### src/rtl/posit_mac_pkg.sv
// Shared definitions for the posit MAC datapath: sequencer states, widths and
// the precision legality rule used by the configuration path.
package posit_mac_pkg;

    localparam int PREC_W        = 4;
    localparam int RES_MAN_EXTRA = 4;

    typedef enum logic [1:0] {
        ST_IDLE  = 2'd0,
        ST_CFG   = 2'd1,
        ST_SHIFT = 2'd2,
        ST_WAIT  = 2'd3
    } seq_state_t;

    // A posit needs at least a sign and one regime bit, and must fit the weight bus.
    function automatic logic prec_legal(input logic [PREC_W-1:0] p, input int w_max);
        return (int'(p) >= 2) && (int'(p) <= w_max);
    endfunction

endpackage

### src/rtl/posit_mul_seq_if.sv
// Bundle of config, operand, result and multiplier-side signals of posit_mul_seq.
// slave is the sequencer's view; master is the surrounding system's view.
interface posit_mul_seq_if #(
    parameter int ACT_WIDTH = 16,
    parameter int EXP_WIDTH = 5,
    parameter int MAN_WIDTH = 10,
    parameter int W_MAX     = 8
);
    import posit_mac_pkg::*;

    logic                   cfg_valid;
    logic [PREC_W-1:0]      cfg_precision;
    logic                   cfg_err;

    logic                   in_valid;
    logic                   in_ready;
    logic [ACT_WIDTH-1:0]   in_act;
    logic [W_MAX-1:0]       in_w;

    logic                   out_valid;
    logic                   out_ready;
    logic                   out_sign;
    logic [EXP_WIDTH-1:0]   out_exp;
    logic [MAN_WIDTH+3:0]   out_man;
    logic                   out_zero;
    logic                   out_nar;
    logic                   out_timeout;

    logic [ACT_WIDTH-1:0]   mul_act;
    logic                   mul_w;
    logic                   mul_valid;
    logic                   mul_set;
    logic [PREC_W-1:0]      mul_precision;
    logic                   mul_sign;
    logic [EXP_WIDTH-1:0]   mul_exp;
    logic [MAN_WIDTH+3:0]   mul_man;
    logic                   mul_zero;
    logic                   mul_nar;
    logic                   mul_done;

    modport slave (
        input  cfg_valid, cfg_precision, in_valid, in_act, in_w, out_ready,
               mul_sign, mul_exp, mul_man, mul_zero, mul_nar, mul_done,
        output cfg_err, in_ready, out_valid, out_sign, out_exp, out_man,
               out_zero, out_nar, out_timeout,
               mul_act, mul_w, mul_valid, mul_set, mul_precision
    );

    modport master (
        output cfg_valid, cfg_precision, in_valid, in_act, in_w, out_ready,
               mul_sign, mul_exp, mul_man, mul_zero, mul_nar, mul_done,
        input  cfg_err, in_ready, out_valid, out_sign, out_exp, out_man,
               out_zero, out_nar, out_timeout,
               mul_act, mul_w, mul_valid, mul_set, mul_precision
    );

endinterface

### src/rtl/posit_w_serializer.sv
// Loads a right-aligned posit weight, left-justifies it on the active precision
// and shifts it out MSB-first while counting the remaining bits.
module posit_w_serializer
    import posit_mac_pkg::*;
#(
    parameter int W_MAX = 8
) (
    input  logic              clk,
    input  logic              rst,
    input  logic              load,
    input  logic              shift,
    input  logic [W_MAX-1:0]  w_in,
    input  logic [PREC_W-1:0] prec,
    output logic              ser_bit,
    output logic              last
);

    logic [W_MAX-1:0]  sreg_reg;
    logic [W_MAX-1:0]  aligned;
    logic [W_MAX-1:0]  shifted;
    logic [PREC_W-1:0] cnt_reg;

    // Shifting left by W_MAX-prec drops the unused upper bits and puts bit prec-1 at the MSB.
    assign aligned = w_in << (PREC_W'(W_MAX) - prec);

    generate
        for (genvar gi = 0; gi < W_MAX; gi++) begin : g_shift
            if (gi == 0) begin : g_lsb
                assign shifted[gi] = 1'b0;
            end else begin : g_up
                assign shifted[gi] = sreg_reg[gi-1];
            end
        end
    endgenerate

    always_ff @(posedge clk) begin
        if (rst) begin
            sreg_reg <= '0;
            cnt_reg  <= '0;
        end else if (load) begin
            sreg_reg <= aligned;
            cnt_reg  <= prec;
        end else if (shift) begin
            sreg_reg <= shifted;
            if (cnt_reg != '0) begin
                cnt_reg <= cnt_reg - PREC_W'(1);
            end
        end
    end

    assign ser_bit = sreg_reg[W_MAX-1];
    assign last    = (cnt_reg == PREC_W'(1));

endmodule

### src/rtl/posit_mul_seq.sv
// Sequencer for the bit-serial FP16 x posit multiplier: programs precision,
// serializes weights, captures results (or a timeout NaR) with backpressure.
module posit_mul_seq
    import posit_mac_pkg::*;
#(
    parameter int ACT_WIDTH = 16,
    parameter int EXP_WIDTH = 5,
    parameter int MAN_WIDTH = 10,
    parameter int W_MAX     = 8,
    parameter int PREC_RST  = 4,
    parameter int TIMEOUT   = 32
) (
    input  logic              clk,
    input  logic              rst,
    posit_mul_seq_if.slave    bus
);

    localparam int RES_MAN_W = MAN_WIDTH + RES_MAN_EXTRA;
    localparam int TO_W      = $clog2(TIMEOUT + 1);

    seq_state_t            state_reg;
    seq_state_t            state_next;
    logic [PREC_W-1:0]     prec_reg;
    logic [ACT_WIDTH-1:0]  act_reg;
    logic [TO_W-1:0]       to_cnt_reg;
    logic                  cfg_err_reg;
    logic                  out_valid_reg;
    logic                  out_sign_reg;
    logic [EXP_WIDTH-1:0]  out_exp_reg;
    logic [RES_MAN_W-1:0]  out_man_reg;
    logic                  out_zero_reg;
    logic                  out_nar_reg;
    logic                  out_timeout_reg;

    logic in_ready_c, mul_valid_c, mul_set_c, mul_w_c;
    logic cfg_ok, cfg_bad, accept, capture_done, capture_to;
    logic ser_bit, ser_last;

    assign cfg_ok       = (state_reg == ST_IDLE) && bus.cfg_valid &&  prec_legal(bus.cfg_precision, W_MAX);
    assign cfg_bad      = (state_reg == ST_IDLE) && bus.cfg_valid && !prec_legal(bus.cfg_precision, W_MAX);
    assign accept       = bus.in_valid && in_ready_c;
    assign capture_done = bus.mul_done && ((state_reg == ST_SHIFT) || (state_reg == ST_WAIT));
    assign capture_to   = (state_reg == ST_WAIT) && !bus.mul_done && (to_cnt_reg == TO_W'(TIMEOUT - 1));

    posit_w_serializer #(.W_MAX(W_MAX)) u_ser (
        .clk     (clk),
        .rst     (rst),
        .load    (accept),
        .shift   (state_reg == ST_SHIFT),
        .w_in    (bus.in_w),
        .prec    (prec_reg),
        .ser_bit (ser_bit),
        .last    (ser_last)
    );

    always_ff @(posedge clk) begin
        if (rst) begin
            state_reg <= ST_IDLE;
        end else begin
            state_reg <= state_next;
        end
    end

    always_comb begin
        state_next = state_reg;
        case (state_reg)
            ST_IDLE:  if (cfg_ok) state_next = ST_CFG;
                      else if (accept) state_next = ST_SHIFT;
            ST_CFG:   state_next = ST_IDLE;
            ST_SHIFT: if (bus.mul_done) state_next = ST_IDLE;
                      else if (ser_last) state_next = ST_WAIT;
            ST_WAIT:  if (capture_done || capture_to) state_next = ST_IDLE;
            default:  state_next = ST_IDLE;
        endcase
    end

    // Accepting only when the result slot is free or draining guarantees no capture is ever dropped.
    always_comb begin
        in_ready_c  = (state_reg == ST_IDLE) && !bus.cfg_valid && (!out_valid_reg || bus.out_ready);
        mul_valid_c = (state_reg == ST_SHIFT);
        mul_set_c   = (state_reg == ST_CFG);
        mul_w_c     = (state_reg == ST_SHIFT) && ser_bit;
    end

    always_ff @(posedge clk) begin
        if (rst) begin
            prec_reg        <= PREC_W'(PREC_RST);
            act_reg         <= '0;
            to_cnt_reg      <= '0;
            cfg_err_reg     <= 1'b0;
            out_valid_reg   <= 1'b0;
            out_sign_reg    <= 1'b0;
            out_exp_reg     <= '0;
            out_man_reg     <= '0;
            out_zero_reg    <= 1'b0;
            out_nar_reg     <= 1'b0;
            out_timeout_reg <= 1'b0;
        end else begin
            cfg_err_reg <= cfg_bad;
            if (cfg_ok) begin
                prec_reg <= bus.cfg_precision;
            end
            if (accept) begin
                act_reg <= bus.in_act;
            end
            if (state_reg == ST_WAIT) begin
                to_cnt_reg <= to_cnt_reg + TO_W'(1);
            end else begin
                to_cnt_reg <= '0;
            end
            if (capture_done) begin
                out_valid_reg   <= 1'b1;
                out_sign_reg    <= bus.mul_sign;
                out_exp_reg     <= bus.mul_exp;
                out_man_reg     <= bus.mul_man;
                out_zero_reg    <= bus.mul_zero;
                out_nar_reg     <= bus.mul_nar;
                out_timeout_reg <= 1'b0;
            end else if (capture_to) begin
                out_valid_reg   <= 1'b1;
                out_sign_reg    <= 1'b0;
                out_exp_reg     <= '0;
                out_man_reg     <= '0;
                out_zero_reg    <= 1'b0;
                out_nar_reg     <= 1'b1;
                out_timeout_reg <= 1'b1;
            end else if (bus.out_ready) begin
                out_valid_reg <= 1'b0;
            end
        end
    end

    assign bus.cfg_err       = cfg_err_reg;
    assign bus.in_ready      = in_ready_c;
    assign bus.out_valid     = out_valid_reg;
    assign bus.out_sign      = out_sign_reg;
    assign bus.out_exp       = out_exp_reg;
    assign bus.out_man       = out_man_reg;
    assign bus.out_zero      = out_zero_reg;
    assign bus.out_nar       = out_nar_reg;
    assign bus.out_timeout   = out_timeout_reg;
    assign bus.mul_act       = act_reg;
    assign bus.mul_w         = mul_w_c;
    assign bus.mul_valid     = mul_valid_c;
    assign bus.mul_set       = mul_set_c;
    assign bus.mul_precision = prec_reg;

endmodule

### src/flat_wrapper.sv
// flat-port wrapper written by rule: the top's interface ports become plain ports
module posit_mul_seq_flat import posit_mac_pkg::*;
#(
    parameter int ACT_WIDTH = 16,
    parameter int EXP_WIDTH = 5,
    parameter int MAN_WIDTH = 10,
    parameter int W_MAX     = 8,
    parameter int PREC_RST  = 4,
    parameter int TIMEOUT   = 32
)
  (clk, rst, bus_cfg_valid, bus_cfg_precision, bus_in_valid, bus_in_act, bus_in_w, bus_out_ready, bus_mul_sign, bus_mul_exp, bus_mul_man, bus_mul_zero, bus_mul_nar, bus_mul_done, bus_cfg_err, bus_in_ready, bus_out_valid, bus_out_sign, bus_out_exp, bus_out_man, bus_out_zero, bus_out_nar, bus_out_timeout, bus_mul_act, bus_mul_w, bus_mul_valid, bus_mul_set, bus_mul_precision);
  posit_mul_seq_if #(.ACT_WIDTH(ACT_WIDTH), .EXP_WIDTH(EXP_WIDTH), .MAN_WIDTH(MAN_WIDTH), .W_MAX(W_MAX)) bus_i ();
  input  logic clk;
  input  logic rst;
  input wire logic [$bits(bus_i.cfg_valid)-1:0] bus_cfg_valid;
  input wire logic [$bits(bus_i.cfg_precision)-1:0] bus_cfg_precision;
  input wire logic [$bits(bus_i.in_valid)-1:0] bus_in_valid;
  input wire logic [$bits(bus_i.in_act)-1:0] bus_in_act;
  input wire logic [$bits(bus_i.in_w)-1:0] bus_in_w;
  input wire logic [$bits(bus_i.out_ready)-1:0] bus_out_ready;
  input wire logic [$bits(bus_i.mul_sign)-1:0] bus_mul_sign;
  input wire logic [$bits(bus_i.mul_exp)-1:0] bus_mul_exp;
  input wire logic [$bits(bus_i.mul_man)-1:0] bus_mul_man;
  input wire logic [$bits(bus_i.mul_zero)-1:0] bus_mul_zero;
  input wire logic [$bits(bus_i.mul_nar)-1:0] bus_mul_nar;
  input wire logic [$bits(bus_i.mul_done)-1:0] bus_mul_done;
  output wire logic [$bits(bus_i.cfg_err)-1:0] bus_cfg_err;
  output wire logic [$bits(bus_i.in_ready)-1:0] bus_in_ready;
  output wire logic [$bits(bus_i.out_valid)-1:0] bus_out_valid;
  output wire logic [$bits(bus_i.out_sign)-1:0] bus_out_sign;
  output wire logic [$bits(bus_i.out_exp)-1:0] bus_out_exp;
  output wire logic [$bits(bus_i.out_man)-1:0] bus_out_man;
  output wire logic [$bits(bus_i.out_zero)-1:0] bus_out_zero;
  output wire logic [$bits(bus_i.out_nar)-1:0] bus_out_nar;
  output wire logic [$bits(bus_i.out_timeout)-1:0] bus_out_timeout;
  output wire logic [$bits(bus_i.mul_act)-1:0] bus_mul_act;
  output wire logic [$bits(bus_i.mul_w)-1:0] bus_mul_w;
  output wire logic [$bits(bus_i.mul_valid)-1:0] bus_mul_valid;
  output wire logic [$bits(bus_i.mul_set)-1:0] bus_mul_set;
  output wire logic [$bits(bus_i.mul_precision)-1:0] bus_mul_precision;
  assign bus_i.cfg_valid = bus_cfg_valid;
  assign bus_i.cfg_precision = bus_cfg_precision;
  assign bus_i.in_valid = bus_in_valid;
  assign bus_i.in_act = bus_in_act;
  assign bus_i.in_w = bus_in_w;
  assign bus_i.out_ready = bus_out_ready;
  assign bus_i.mul_sign = bus_mul_sign;
  assign bus_i.mul_exp = bus_mul_exp;
  assign bus_i.mul_man = bus_mul_man;
  assign bus_i.mul_zero = bus_mul_zero;
  assign bus_i.mul_nar = bus_mul_nar;
  assign bus_i.mul_done = bus_mul_done;
  assign bus_cfg_err = bus_i.cfg_err;
  assign bus_in_ready = bus_i.in_ready;
  assign bus_out_valid = bus_i.out_valid;
  assign bus_out_sign = bus_i.out_sign;
  assign bus_out_exp = bus_i.out_exp;
  assign bus_out_man = bus_i.out_man;
  assign bus_out_zero = bus_i.out_zero;
  assign bus_out_nar = bus_i.out_nar;
  assign bus_out_timeout = bus_i.out_timeout;
  assign bus_mul_act = bus_i.mul_act;
  assign bus_mul_w = bus_i.mul_w;
  assign bus_mul_valid = bus_i.mul_valid;
  assign bus_mul_set = bus_i.mul_set;
  assign bus_mul_precision = bus_i.mul_precision;
  posit_mul_seq #(.ACT_WIDTH(ACT_WIDTH), .EXP_WIDTH(EXP_WIDTH), .MAN_WIDTH(MAN_WIDTH), .W_MAX(W_MAX), .PREC_RST(PREC_RST), .TIMEOUT(TIMEOUT)) u_core (.clk(clk), .rst(rst), .bus(bus_i));
endmodule
### config.mk
export PLATFORM = asap7
export DESIGN_NAME = posit_mul_seq_flat
export DESIGN_NICKNAME = d
export VERILOG_FILES = /design/src/rtl/posit_mac_pkg.sv /design/src/rtl/posit_mul_seq_if.sv /design/src/rtl/posit_w_serializer.sv /design/src/rtl/posit_mul_seq.sv /design/src/flat_wrapper.sv
export SDC_FILE = /design/constraint.sdc
export NUM_CORES = 1
export LEC_CHECK = 0
export BUFFER_PORTS_ARGS = -buffer_cell BUFx2_ASAP7_75t_R
export CAP_MARGIN = 30
export CORE_MARGIN = 2
export CORE_UTILIZATION = 50
export CORNER = WC
export CTS_BUF_LIST = BUFx2_ASAP7_75t_R BUFx4_ASAP7_75t_R BUFx8_ASAP7_75t_R
export DETAILED_ROUTE_END_ITERATION = 12
export PLACE_DENSITY = 0.79
export SYNTH_ARGS = -nofsm -noshare
export SYNTH_HDL_FRONTEND = slang
export SYNTH_SLANG_ARGS = --single-unit
### constraint.sdc
# times in ps, capacitances in fF
create_clock -name clk -period 980 [get_ports clk]
set_clock_uncertainty 10 [all_clocks]
set_input_delay 196 -clock clk [delete_from_list [all_inputs] [get_ports clk]]
set_output_delay 196 -clock clk [all_outputs]
set_load 0.5 [all_outputs]
* Yosys cells after proc, flatten, opt, wreduce, memory -nomap -nowiden
Cells that the tools add are included.
Widths: inputs -> output; s select.
** Storage, ports and cells
- Register bits after elaboration :: 65
- Input port bits :: 56
- Logic and storage cells :: 80
** Cells by class
- Add/sub/neg operators :: 3
- Order comparisons :: 2
- Equal/unequal tests :: 8
- Shift-type cells :: 1
- Muxes and demuxes :: 23
- Bitwise operators :: 1
- Reductions and logical operators :: 28
** Operators by type and width (number)
- $mux 14 :: 2
- $mux 8 :: 2
- $mux 4 :: 3
- $logic_and 1x1->1 :: 11
- $mux 2 :: 5
- $mux 5 :: 2
- $mux 1 :: 8
- $pmux 2 s4 :: 1
- $shl 8x4->8 :: 1
- $add 6x1->6 const B :: 1
- $eq 6x5->1 const B :: 1
- $reduce_bool 2->1 :: 3
- $eq 2x2->1 const B :: 2
- $eq 4x1->1 const B :: 1
- $ge 4x2->1 const B :: 1
- $le 4x4->1 const B :: 1
- $logic_not 1->1 :: 4
- $reduce_bool 4->1 :: 1
- $reduce_or 2->1 :: 2
- $sub 4x1->4 const B :: 1
- $sub 4x4->4 const A :: 1
- $logic_or 1x1->1 :: 3
- $ne 3x1->1 const B :: 1
- $ne 3x2->1 const B :: 1
- 7 further kinds :: 7

* Logic depth before layout (Yosys ltp)
Gate-level depths: netlist of run 1.
- Depth in word-level cells :: 7
- Gate-level depth with buffers :: 8
- Depth with buffers taken out :: 6

* By module
A second synthesis of run 1 with hierarchy kept.
** Unflattened totals
- Cell total of the unflattened synthesis :: 413
- Area, all modules :: 51.205 um2
** Modules (own cells, without submodules)
- posit_mul_seq :: times used 1, cells an instance 297, area an instance 37.281 um2, seq. area each 15.455 um2
- posit_w_serializer :: times used 1, cells an instance 116, area an instance 13.924 um2, seq. area each 3.499 um2

* Worst setup path before layout of run 1
No wires, ideal clock.
- Path type :: in2reg
- Start :: in bus_out_ready
- End :: reg u_core.u_ser.cnt_reg[1]
- Setup time :: 30.0 ps
- Data arrival time :: 461.6 ps
- Required time :: 940.0 ps
- Setup slack :: 478.4 ps
- Stages on the path :: 6
- Path buffers :: 1
- Cells stage by stage :: NOR2x1 -> OR5x1 -> BUFx2 -> OA21x2 -> AO222x2 -> NOR2x1
** On the way
- Cells in the longest elaborated chain, start to end :: 5
- Elaborated cells between the ends (all ways) :: 7
- Classes of those cells :: mux: 1; reduce/logical: 6
** RTL lines
- start: declaration :: RTL line flat_wrapper.sv:20 : input wire logic [$bits(bus_i.out_ready)-1:0] bus_out_ready;
- $logic_or 1x1->1 (*) :: RTL line posit_mul_seq.sv:79 : in_ready_c = (state_reg == ST_IDLE) && !bus.cfg_valid && (!out_valid_reg || bus.out_ready);
- $logic_and 1x1->1 (*) :: RTL line posit_mul_seq.sv:79
- $logic_and 1x1->1 (*) :: RTL line posit_mul_seq.sv:41 : assign accept = bus.in_valid && in_ready_c;
- $reduce_bool 2->1 (no source line)
- $reduce_and 2->1 (no source line)
- end signal: assignment :: RTL line posit_w_serializer.sv:42 : cnt_reg <= prec;
- end signal: assignment :: RTL line posit_w_serializer.sv:46 : cnt_reg <= cnt_reg - PREC_W'(1);
- end: declaration :: RTL line posit_w_serializer.sv:21 : logic [PREC_W-1:0] cnt_reg;
Mark *: on every way between the ends. The rest lies on a longest branch, timed or not.
A chain may end at the register's enable or synchronous reset.

* Final worst setup path of run 1
- Start :: reg u_core.state_reg[1]
- End :: out bus_mul_valid
** On the way
- Cells in the longest elaborated chain, start to end :: 1
** RTL lines
- start: declaration :: RTL line posit_mul_seq.sv:21 : seq_state_t state_reg;
- start signal: assignment :: RTL line posit_mul_seq.sv:60 : state_reg <= state_next;
- $eq 2x2->1 :: RTL line posit_mul_seq.sv:80 : mul_valid_c = (state_reg == ST_SHIFT);
- end: declaration :: RTL line flat_wrapper.sv:38 : output wire logic [$bits(bus_i.mul_valid)-1:0] bus_mul_valid;
Every way passes these cells.

==> results of run 1 <==
-- worst max-delay path by stage --
| stage | start | endpoint | slack, ps |
|---|---|---|---|
| CTS | u_core.state_reg[1] | bus_mul_valid | 323 |
| global placement | bus_out_ready | u_core.u_ser.sreg_reg[5] | 394 |
| detailed placement | bus_out_ready | u_core.u_ser.sreg_reg[5] | 389 |
| global route | u_core.state_reg[1] | bus_mul_valid | 304 |
| floorplan | bus_out_ready | u_core.u_ser.cnt_reg[1] | 478 |
| finish | u_core.state_reg[1] | bus_mul_valid | 324 |
-- report_power, final --
part           internal, uW  switching (uW)  leakage [uW]
sequential             73.5            5.43         0.172
clock                  12.4            23.3        0.0199
combinational          28.3            24.5         0.528
-- kinds of logic after synthesis --
kind of cell	after synthesis	share of synthesized area [%]
and+or+nand+nor	129	23.2
buffers and inverters	109	12.5
AOI/OAI and AO/OA	99	23.8
DFF	65	38.2
xor gates and xnor gates	7	2.26
-- through the flow --
| step | power [uW] | worst slack (ps) | utilization (%) | hold slack (ps) |
|---|---|---|---|---|
| after detailed placement | 135 | 389 | 58.3 | 75.8 |
| after global routing | 174 | 304 | 59.7 | 79.0 |
| after floorplan | 126 | 478 | - | 72.1 |
| final | 168 | 324 | 59.7 | 74.9 |
| after global placement | 135 | 394 | 58.3 | 75.0 |
| after CTS | 169 | 323 | 59.7 | 75.3 |
-- area by class of cell --
class	instances	area (sq um)
Clock inverter	6	0.510
Multi-Input combinational cell	235	24.5
Tap cell	72	2.10
Clock buffer	10	0.831
Sequential cell	65	19.0
Fill cell	529	38.7
Inverter	60	2.64
Timing Repair Buffer	107	7.80
-- layer usage --
layer	GRT usage [%]	vias to the layer above	wire length, um
M7	0	-	0
M6	0	0	0
M5	3.06	0	65
M4	2.37	59	116
M3	11.1	249	449
M2	14.7	1922	413
M1	-	1500	-
-- layout by cell type, fill, tap and decap left out, types with 2 or more instances in the layout --
master / n
BUFx2: 116
DFFHQNx1: 65
INVx1: 59
AND3x1: 52
OA21x2: 30
OA211x2: 25
OR2x2: 22
NAND2x1: 16
AO21x1: 15
OR3x1: 14
NOR2x1: 8
AND2x2: 7
AOI21x1: 7
AOI211x1: 7
XNOR2x2: 5
AND4x1: 4
AOI221x1: 4
OR5x1: 3
AO221x1: 3
INVx3: 3
OA31x2: 2
XOR2x2: 2
AOI22x1: 2
OAI21x1: 2
INVx4: 2
==> results_tabular.tex, run 1 <==
\begin{tabular}{lr}
\hline
Metric & Value \\
\hline
\multicolumn{2}{l}{\textbf{Worst hold path}} \\
Cell depth of the worst hold path & 1 \\
Critical hold path startpoint & u\_core.u\_ser.sreg\_reg[3] \\
Worst hold path type & flop to flop \\
Hold Path End & u\_core.u\_ser.sreg\_reg[3] \\
\multicolumn{2}{l}{\textbf{Route}} \\
Overall via count from detail\_route & 3730 \\
Number of remaining DRC errors & 0 \\
Initial DRC count & 69 \\
Average routed wire per standard cell & 1.88 um \\
Final Routed Wirelength & around 1000 um \\
Drt pass-1 iters & 4 \\
Vias/cell & 6.72 \\
Number of nets still failing antenna checks after routing & 0 \\
\multicolumn{2}{l}{\textbf{Setup path}} \\
Worst r2r dst & u\_core.u\_ser.sreg\_reg[5] \\
Arrival time worst endpoint & approximately 450 ps \\
Crit path largest cell delay & 122 ps \\
Path length in cells of the critical path & 4 \\
Type of origin of the critical path & flop \\
Critical-path cell with the highest stage delay & DFFHQNx1 \\
Crit path buf inv count & 3 \\
Setup slack of the most critical reg-to-reg path & 404 ps \\
Category of the critical setup timing path & flop to output pin \\
Critical path peak fanout & 13 \\
Critical path cell sequence & INVx1 > NAND2x1 > INVx1 > BUFx2 \\
Worst Reg2Reg Path Length in Cells & 6 \\
Top Family by Delay on Critical Path & buffers and inverters \\
Type of element capturing the critical path & output pin \\
Critical register-to-register path startpoint & u\_core.state\_reg[1] \\
Most frequent cell on the critical path & INVx1 \\
Required time of the worst setup path & roughly 770 ps \\
\multicolumn{2}{l}{\textbf{Synthesis}} \\
Netlist area before placement & a little under 50 sq um \\
Post-synth net total & between 400 and 500 \\
Distinct cells, synth & 29 \\
Synth warnings & 1 \\
Share of synthesized registers carrying an async set or reset & 0\% \\
Biggest area consumer among synthesized cells & DFFHQNx1 \\
Most area-consuming cells after synthesis & DFFHQNx1 (38\%), AND3x1 (9.2\%), BUFx2 (6.9\%) \\
FF+latch count, synth & 65 \\
Mean post-synth cell area & 0.121 sq um \\
Most repeated cell in the gate-level netlist after synthesis & DFFHQNx1 \\
Proportion of netlist area held by the largest area contributor & 38.2\% \\
Sequential-to-total area share from yosys stat & 38.2\% \\
Top cells by instance count after synthesis & DFFHQNx1 (65), INVx1 (60), AND3x1 (52) \\
Synthesized netlist cell count & 409 \\
Synth Flop Type & DFFHQNx1 \\
\multicolumn{2}{l}{\textbf{CTS}} \\
TritonCTS clock tree & built \\
Later-pin clock latency in the skew report & approximately 95 ps \\
Maximum buffer depth of the clock tree & 2 \\
Post-cts sizing count & 0 \\
Clock-pin slew reported for the worst setup and hold paths after clock tree synthesis & approximately 53 ps \\
Total clock sinks & 65 \\
Hold bufs inserted after CTS & 0 \\
Clk root buf & BUFx2 \\
Number of levels the H-tree was split into & 3 \\
TritonCTS Buffers & 9 \\
Post-CTS setup repair buffer count & 0 \\
\multicolumn{2}{l}{\textbf{Die}} \\
DIE AREA & $\sim$200 sq um \\
Initial Util & 51.7\% \\
I/O Pins & 105 \\
Vertical die dimension & about 14 um \\
Standard-cell row count & 36 \\
Width of the die & approximately 14 um \\
Area inside the core boundary & 96.1 sq um \\
\multicolumn{2}{l}{\textbf{STA}} \\
Final max-slew violation count & 0 \\
Slew at the pin closest to its max-slew limit & 267 ps \\
Minimum clock period after layout & $\sim$660 ps \\
Final worst path period share & roughly two thirds \\
Number of endpoints failing setup at the final stage & 0 \\
Unrepaired setup endpoints after global routing & false \\
FMAX & roughly 1500 MHz \\
Worst max-slew margin expressed relative to the limit & between 10\% and 20\% \\
Final hold vios & 0 \\
Post-Route Setup TNS & 0 ps \\
\multicolumn{2}{l}{\textbf{Placement}} \\
Post-Place Cell Area & 56.0 sq um \\
Total placed cells including tap cells & 539 \\
Buffers added on ports & 104 \\
Gp weighted congestion & 0.529 \\
HPWL after DPL & 790 um \\
\multicolumn{2}{l}{\textbf{Global route}} \\
GRT overflow & 0 \\
Global-route usage over all layers & 6.35\% \\
Vias in the first global route & 3373 \\
First-pass GRT wire length & 1650 um \\
Pin count of the biggest net entering global routing & 48 \\
\multicolumn{2}{l}{\textbf{Pwr}} \\
Leakage dissipation & 0.719 uW \\
Max VDD drop & 0.00109 V \\
PwrDens & 2930 mW/mm\^{}2 \\
\multicolumn{2}{l}{\textbf{Final layout}} \\
\# diodes & 0 \\
Flip-flop count of the largest register after layout & 16 \\
Layout cell share with drive strength beyond 1 & a little under half \\
Final instance area & 57.3 sq um \\
Count of nets after finishing & 534 \\
Synth-to-layout area growth & 15.4\% \\
Post-layout instance count excluding filler cells & 555 \\
\multicolumn{2}{l}{\textbf{Outcome}} \\
Result of the run & finished, final reports clean \\
\multicolumn{2}{l}{\textbf{Job}} \\
Maxcap violations & 0 \\
\hline
\end{tabular}
No activity file was read; power rests on OpenSTA's default activity.
==> run 2, diff against run 1 <==
--- a/config.mk
+++ b/config.mk
@@ -12,7 +12,7 @@
 export CORNER = WC
 export CTS_BUF_LIST = BUFx2_ASAP7_75t_R BUFx4_ASAP7_75t_R BUFx8_ASAP7_75t_R
 export DETAILED_ROUTE_END_ITERATION = 12
-export PLACE_DENSITY = 0.79
+export PLACE_DENSITY = 0.82
 export SYNTH_ARGS = -nofsm -noshare
 export SYNTH_HDL_FRONTEND = slang
 export SYNTH_SLANG_ARGS = --single-unit
==> constraint.sdc (replaced) <==
# times in ps, capacitances in fF
create_clock -name clk -period 570 [get_ports clk]
set_clock_uncertainty 10 [all_clocks]
set_input_delay 114 -clock clk [delete_from_list [all_inputs] [get_ports clk]]
set_output_delay 114 -clock clk [all_outputs]
set_load 0.5 [all_outputs]
==> results_tabular.tex, run 2 (same netlist as run 1, synthesis figures left out) <==
\begin{tabular}{lr}
\hline
Metric & Value \\
\hline
\multicolumn{2}{l}{\textbf{Outcome}} \\
Result of the run & finished, final reports clean (unchanged) \\
\multicolumn{2}{l}{\textbf{Route}} \\
Vias/cell & 6.80 (was 6.72) \\
Final Routed Wirelength & 1080 um (was 1050 um) \\
Drt pass-1 iters & 3 (was 4) \\
Initial DRC count & 101 (was 69) \\
Average routed wire per standard cell & 1.93 um (was 1.88 um) \\
Overall via count from detail\_route & 3807 (was 3730) \\
Number of nets still failing antenna checks after routing & 0 (unchanged) \\
Number of remaining DRC errors & 0 (unchanged) \\
\multicolumn{2}{l}{\textbf{Setup path}} \\
Type of element capturing the critical path & output pin (unchanged) \\
Type of origin of the critical path & flop (unchanged) \\
Arrival time worst endpoint & 418 ps (was 450 ps) \\
Category of the critical setup timing path & flop to output pin (unchanged) \\
Required time of the worst setup path & 446 ps (was 774 ps) \\
Critical path peak fanout & 13 (unchanged) \\
\multicolumn{2}{l}{\textbf{CTS}} \\
Later-pin clock latency in the skew report & 94 ps (was 95 ps) \\
TritonCTS clock tree & built (unchanged) \\
Number of levels the H-tree was split into & 3 (unchanged) \\
Total clock sinks & 65 (unchanged) \\
Clk root buf & BUFx2 (unchanged) \\
TritonCTS Buffers & 9 (unchanged) \\
Clock-pin slew reported for the worst setup and hold paths after clock tree synthesis & 49 ps (was 53 ps) \\
Maximum buffer depth of the clock tree & 2 (unchanged) \\
Post-CTS setup repair buffer count & 0 (unchanged) \\
\multicolumn{2}{l}{\textbf{STA}} \\
Worst max-slew margin expressed relative to the limit & 19.4\% (was 16.6\%) \\
Final worst path period share & between 90 and 100\% \\
Number of endpoints failing setup at the final stage & 0 (unchanged) \\
Final max-slew violation count & 0 (unchanged) \\
Unrepaired setup endpoints after global routing & false (unchanged) \\
Post-Route Setup TNS & 0 ps (unchanged) \\
Slew at the pin closest to its max-slew limit & 258 ps (was 267 ps) \\
Minimum clock period after layout & approximately 540 ps \\
FMAX & 1840 MHz \\
Smallest hold slack & 54.7 ps (was 74.9 ps) \\
Final hold vios & 0 (unchanged) \\
\multicolumn{2}{l}{\textbf{Final layout}} \\
Filler cell count & 530 (was 529) \\
Post-layout instance count excluding filler cells & 560 (was 555) \\
Layout cell share with drive strength beyond 1 & 46.1\% (was 45.3\%) \\
Final instance area & 57.8 sq um (was 57.3 sq um) \\
\# diodes & 0 (unchanged) \\
Most used cells in the layout excluding fill and tap cells & BUFx2 (121), DFFHQNx1 (65), INVx1 (58) (was BUFx2 (116), DFFHQNx1 (65), INVx1 (59)) \\
Most common library cell in the layout ignoring fill and taps & BUFx2 (unchanged) \\
Count of nets after finishing & 540 (was 534) \\
Synth-to-layout area growth & 16.3\% (was 15.4\%) \\
Flip-flop count of the largest register after layout & 16 (unchanged) \\
\multicolumn{2}{l}{\textbf{Die}} \\
DIE AREA & 195 sq um (unchanged) \\
Width of the die & 14.0 um (unchanged) \\
Standard-cell row count & 36 (unchanged) \\
Initial Util & 51.7\% (unchanged) \\
I/O Pins & 105 (unchanged) \\
Area inside the core boundary & 96.1 sq um (unchanged) \\
Vertical die dimension & 14.0 um (unchanged) \\
\multicolumn{2}{l}{\textbf{Placement}} \\
Total placed cells including tap cells & 545 (was 539) \\
Buffers added on ports & 104 (unchanged) \\
HPWL after DPL & 843 um (was 790 um) \\
Gp weighted congestion & 0.536 (was 0.529) \\
Post-Place Cell Area & 56.5 sq um (was 56.0 sq um) \\
\multicolumn{2}{l}{\textbf{Global route}} \\
First-pass GRT wire length & 1680 um (was 1650 um) \\
GRT overflow & 0 (unchanged) \\
Pin count of the biggest net entering global routing & 30 (was 48) \\
Vias in the first global route & 3517 (was 3373) \\
Global-route usage over all layers & 6.58\% (was 6.35\%) \\
\multicolumn{2}{l}{\textbf{Pwr}} \\
Leakage dissipation & 0.729 uW (was 0.719 uW) \\
Max VDD drop & 0.00164 V (was 0.00109 V) \\
PwrDens & 4970 mW/mm\^{}2 (was 2930 mW/mm\^{}2) \\
\multicolumn{2}{l}{\textbf{Worst hold path}} \\
Worst hold path type & primary input to flop (was flop to flop) \\
\multicolumn{2}{l}{\textbf{Job}} \\
Maxcap violations & 0 (unchanged) \\
\hline
\end{tabular}
## run 2: cell types whose count changed in the layout (fill, tap and decap cells not counted)
cell / delta
BUFx3: +1
BUFx8: +1
INVx2: +3
INVx4: -2
INVx1: -1
INVx3: -2
BUFx2: +5
INVx6: -1
BUFx6f: +1
## run 2: final timing paths
kind	cells after the start	slack (ps)	start	endpoint
worst max-delay path	4	28	u_core.state_reg[1]	bus_mul_valid
worst min register to register	1	76	u_core.u_ser.sreg_reg[3]	u_core.u_ser.sreg_reg[3]
worst max register to register	5	52	u_core.state_reg[1]	u_core.bus.out_man[7]
worst min-delay path	2	55	bus_cfg_precision[1]	u_core.bus.mul_precision[1]
## run 2: layout make-up
| cell class | count | area [sq um] | area share (%) |
|---|---|---|---|
| clock buffer | 12 | 1.08 | 1.87 |
| clock inverter | 3 | 0.190 | 0.328 |
| inverter | 60 | 2.65 | 4.59 |
| multi-input combinational | 235 | 24.5 | 42.4 |
| sequential | 65 | 19.0 | 32.8 |
| tap | 72 | 2.10 | 3.63 |
| timing repair buffer | 113 | 8.33 | 14.4 |
## run 2: power by group
group          switching, uW  internal (uW)  leakage (uW)  total (uW)
Combinational           42.7           48.8         0.539        92.1
Clock                   35.8           24.2        0.0185        60.0
Sequential              8.71            126         0.172         135
Total                   87.2            199         0.729         287
## run 2: per-layer routing
| metal | global-route usage, % | up-vias | wire length (um) |
|---|---|---|---|
| M3 | 12.0 | 249 | 482 |
| M7 | 0 | - | 0 |
| M4 | 3.07 | 77 | 124 |
| M6 | 0 | 0 | 0 |
| M1 | - | 1511 | - |
| M5 | 3.79 | 2 | 84 |
| M2 | 13.6 | 1968 | 392 |
## run 2: per-stage QoR
stage / total power (uW) / util [%] / setup WS, ps
after floorplan: 216 / - / 118
after global placement: 231 / 58.8 / 70.8
after detailed placement: 232 / 58.8 / 58.3
after CTS: 289 / 60.2 / 22.9
after global routing: 298 / 60.2 / 3.83
final: 287 / 60.2 / 28.0
## run 2: what timing repair did
action	in CTS	in global routing
hold buffers	0	0
endpoints found under the setup margin	1	0
gates resized for setup	1	0
## run 2: critical path, cell delays in order (launching register included)
cell      delay [ps]
DFFHQNx1         115
INVx1             40
NAND2x1           62
INVx2             60
BUFx2             48
==> run 3, diff against run 2 <==
--- a/config.mk
+++ b/config.mk
@@ -12,7 +12,7 @@
 export CORNER = WC
 export CTS_BUF_LIST = BUFx2_ASAP7_75t_R BUFx4_ASAP7_75t_R BUFx8_ASAP7_75t_R
 export DETAILED_ROUTE_END_ITERATION = 12
-export PLACE_DENSITY = 0.82
+export PLACE_DENSITY = 0.79
 export SYNTH_ARGS = -nofsm -noshare
 export SYNTH_HDL_FRONTEND = slang
 export SYNTH_SLANG_ARGS = --single-unit
==> constraint.sdc (replaced) <==
# times in ps, capacitances in fF
create_clock -name clk -period 550 [get_ports clk]
set_clock_uncertainty 10 [all_clocks]
set_input_delay 110 -clock clk [delete_from_list [all_inputs] [get_ports clk]]
set_output_delay 110 -clock clk [all_outputs]
set_load 0.5 [all_outputs]
==> results_tabular.tex, run 3 (same netlist as run 1, synthesis figures left out) <==
\begin{tabular}{lr}
\hline
Metric & Value \\
\hline
\multicolumn{2}{l}{\textbf{Outcome}} \\
Result of the run & finished, final reports clean (unchanged) \\
\multicolumn{2}{l}{\textbf{Final layout}} \\
Most used cells in the layout excluding fill and tap cells & BUFx2 (122), DFFHQNx1 (65), INVx1 (58) (was BUFx2 (121), DFFHQNx1 (65), INVx1 (58)) \\
\# diodes & 0 (unchanged) \\
Flip-flop count of the largest register after layout & 16 (unchanged) \\
Most common library cell in the layout ignoring fill and taps & BUFx2 (unchanged) \\
Count of nets after finishing & 541 (was 540) \\
Final instance area & 57.9 sq um (was 57.8 sq um) \\
Layout cell share with drive strength beyond 1 & 46.3\% (was 46.1\%) \\
Synth-to-layout area growth & 16.5\% (was 16.3\%) \\
Filler cell count & 537 (was 530) \\
\multicolumn{2}{l}{\textbf{Setup path}} \\
Type of origin of the critical path & flop (unchanged) \\
Arrival time worst endpoint & 405 ps (was 418 ps) \\
Critical path peak fanout & 13 (unchanged) \\
Category of the critical setup timing path & flop to output pin (unchanged) \\
Type of element capturing the critical path & output pin (unchanged) \\
Setup slack of the most critical reg-to-reg path & 71 ps (was 52 ps) \\
Required time of the worst setup path & 430 ps (was 446 ps) \\
Worst r2r dst & u\_core.bus.out\_nar (was u\_core.bus.out\_man[7]) \\
Worst Reg2Reg Path Length in Cells & 6 (was 5) \\
Critical register-to-register path startpoint & u\_core.to\_cnt\_reg[0] (was u\_core.state\_reg[1]) \\
\multicolumn{2}{l}{\textbf{Worst hold path}} \\
Cell depth of the worst hold path & 2 (unchanged) \\
Critical hold path startpoint & bus\_cfg\_precision[1] (unchanged) \\
Worst hold path type & primary input to flop (unchanged) \\
Hold Path End & u\_core.bus.mul\_precision[1] (unchanged) \\
\multicolumn{2}{l}{\textbf{CTS}} \\
Hold bufs inserted after CTS & 0 (unchanged) \\
TritonCTS Buffers & 9 (unchanged) \\
Post-CTS setup repair buffer count & 0 (unchanged) \\
Later-pin clock latency in the skew report & 97 ps (was 94 ps) \\
Number of levels the H-tree was split into & 3 (unchanged) \\
Clk root buf & BUFx2 (unchanged) \\
Clock-pin slew reported for the worst setup and hold paths after clock tree synthesis & 56 ps (was 49 ps) \\
TritonCTS clock tree & built (unchanged) \\
Maximum buffer depth of the clock tree & 2 (unchanged) \\
Total clock sinks & 65 (unchanged) \\
\multicolumn{2}{l}{\textbf{STA}} \\
Unrepaired setup endpoints after global routing & false (unchanged) \\
FMAX & 1900 MHz \\
Worst max-slew margin expressed relative to the limit & 21.5\% (was 19.4\%) \\
Number of endpoints failing setup at the final stage & 0 (unchanged) \\
Final worst path period share & around 95\% \\
Slew at the pin closest to its max-slew limit & 251 ps (was 258 ps) \\
Post-Route Setup TNS & 0 ps (unchanged) \\
Minimum clock period after layout & around 530 ps \\
Final max-slew violation count & 0 (unchanged) \\
Final hold vios & 0 (unchanged) \\
\multicolumn{2}{l}{\textbf{Global route}} \\
GRT overflow & 0 (unchanged) \\
Pin count of the biggest net entering global routing & 36 (was 30) \\
Vias in the first global route & 3451 (was 3517) \\
First-pass GRT wire length & 1690 um (was 1680 um) \\
Global-route usage over all layers & 6.53\% (was 6.58\%) \\
\multicolumn{2}{l}{\textbf{Die}} \\
Vertical die dimension & 14.0 um (unchanged) \\
DIE AREA & 195 sq um (unchanged) \\
Area inside the core boundary & 96.1 sq um (unchanged) \\
Width of the die & 14.0 um (unchanged) \\
Initial Util & 51.7\% (unchanged) \\
I/O Pins & 105 (unchanged) \\
Standard-cell row count & 36 (unchanged) \\
\multicolumn{2}{l}{\textbf{Placement}} \\
Gp weighted congestion & 0.547 (was 0.536) \\
Buffers added on ports & 104 (unchanged) \\
Post-Place Cell Area & 56.5 sq um (unchanged) \\
HPWL after DPL & 808 um (was 843 um) \\
\multicolumn{2}{l}{\textbf{Route}} \\
Number of nets still failing antenna checks after routing & 0 (unchanged) \\
Average routed wire per standard cell & 1.88 um (was 1.93 um) \\
M2 Wirelength & 428 um (was 392 um) \\
Vias/cell & 6.64 (was 6.80) \\
Number of remaining DRC errors & 0 (unchanged) \\
Drt pass-1 iters & 4 (was 3) \\
M4 wire length & 108 um (was 124 um) \\
Final Routed Wirelength & 1050 um (was 1080 um) \\
DR WL M3 & 448 um (was 482 um) \\
Overall via count from detail\_route & 3732 (was 3807) \\
Initial DRC count & 144 (was 101) \\
\multicolumn{2}{l}{\textbf{Pwr}} \\
Leakage dissipation & 0.729 uW (about the same) \\
Max VDD drop & 0.00174 V (was 0.00164 V) \\
Total power after layout & 300 uW (was 287 uW) \\
PwrDens & 5190 mW/mm\^{}2 (was 4970 mW/mm\^{}2) \\
\multicolumn{2}{l}{\textbf{Job}} \\
Maxcap violations & 0 (unchanged) \\
\hline
\end{tabular}
==> run 3: worst max-delay path, stage by stage (launching register included) <==
cell	delay (ps)
DFFHQNx1	124
NAND2x1	79
INVx2	59
BUFx2	47
==> run 3: area by class of cell <==
cell class                      instances  area (sq um)  area share, %
Tap cell                               72          2.10           3.63
Inverter                               60          2.65           4.59
Timing Repair Buffer                  114          8.33           14.4
Clock buffer                           10         0.831           1.44
Clock inverter                          6         0.510          0.882
Multi-Input combinational cell        235          24.5           42.3
Sequential cell                        65          19.0           32.8
==> run 3: power by group <==
part / leakage, uW / switching (uW) / total, uW / internal [uW]
Clock: 0.0199 / 42.3 / 64.6 / 22.3
Combinational: 0.537 / 44.4 / 95.9 / 50.9
Sequential: 0.172 / 8.61 / 140 / 131
==> run 3: worst max-delay path by stage <==
stage	start	endpoint	cells past startpoint
finish	u_core.state_reg[0]	bus_mul_valid	3
global route	u_core.state_reg[0]	bus_mul_valid	3
global placement	u_core.to_cnt_reg[0]	u_core.bus.out_nar	6
floorplan	u_core.to_cnt_reg[0]	u_core.bus.out_timeout	6
CTS	u_core.state_reg[0]	bus_mul_valid	3
detailed placement	u_core.to_cnt_reg[0]	u_core.bus.out_nar	6
==> run 3: metrics by stage <==
| step | hold slack (ps) | setup WS [ps] | instances | util, % |
|---|---|---|---|---|
| after floorplan | 72.1 | 97.5 | 409 | - |
| after global placement | 75.4 | 83.0 | 546 | 58.8 |
| after detailed placement | 74.5 | 76.8 | 546 | 58.8 |
| after CTS | 45.5 | 20.2 | 562 | 60.2 |
| after global routing | 39.6 | 0.713 | 562 | 60.2 |
| final | 47.3 | 24.9 | 562 | 60.2 |
==> run 3: timing repair <==
action / in CTS / in global routing
endpoints found under the hold margin: 0 / 0
resized for setup: 1 / 0
endpoints found under the setup margin: 1 / 0
==> run 3: per-layer routing <==
| metal | part of all wire, % | GRT usage (%) | up-vias |
|---|---|---|---|
| M1 | - | - | 1514 |
| M2 | 41 | 15.2 | 1936 |
| M3 | 43 | 11.3 | 219 |
| M4 | 10 | 2.67 | 61 |
| M5 | 6.5 | 3.06 | 2 |
| M6 | 0 | 0 | 0 |
| M7 | 0 | 0 | - |
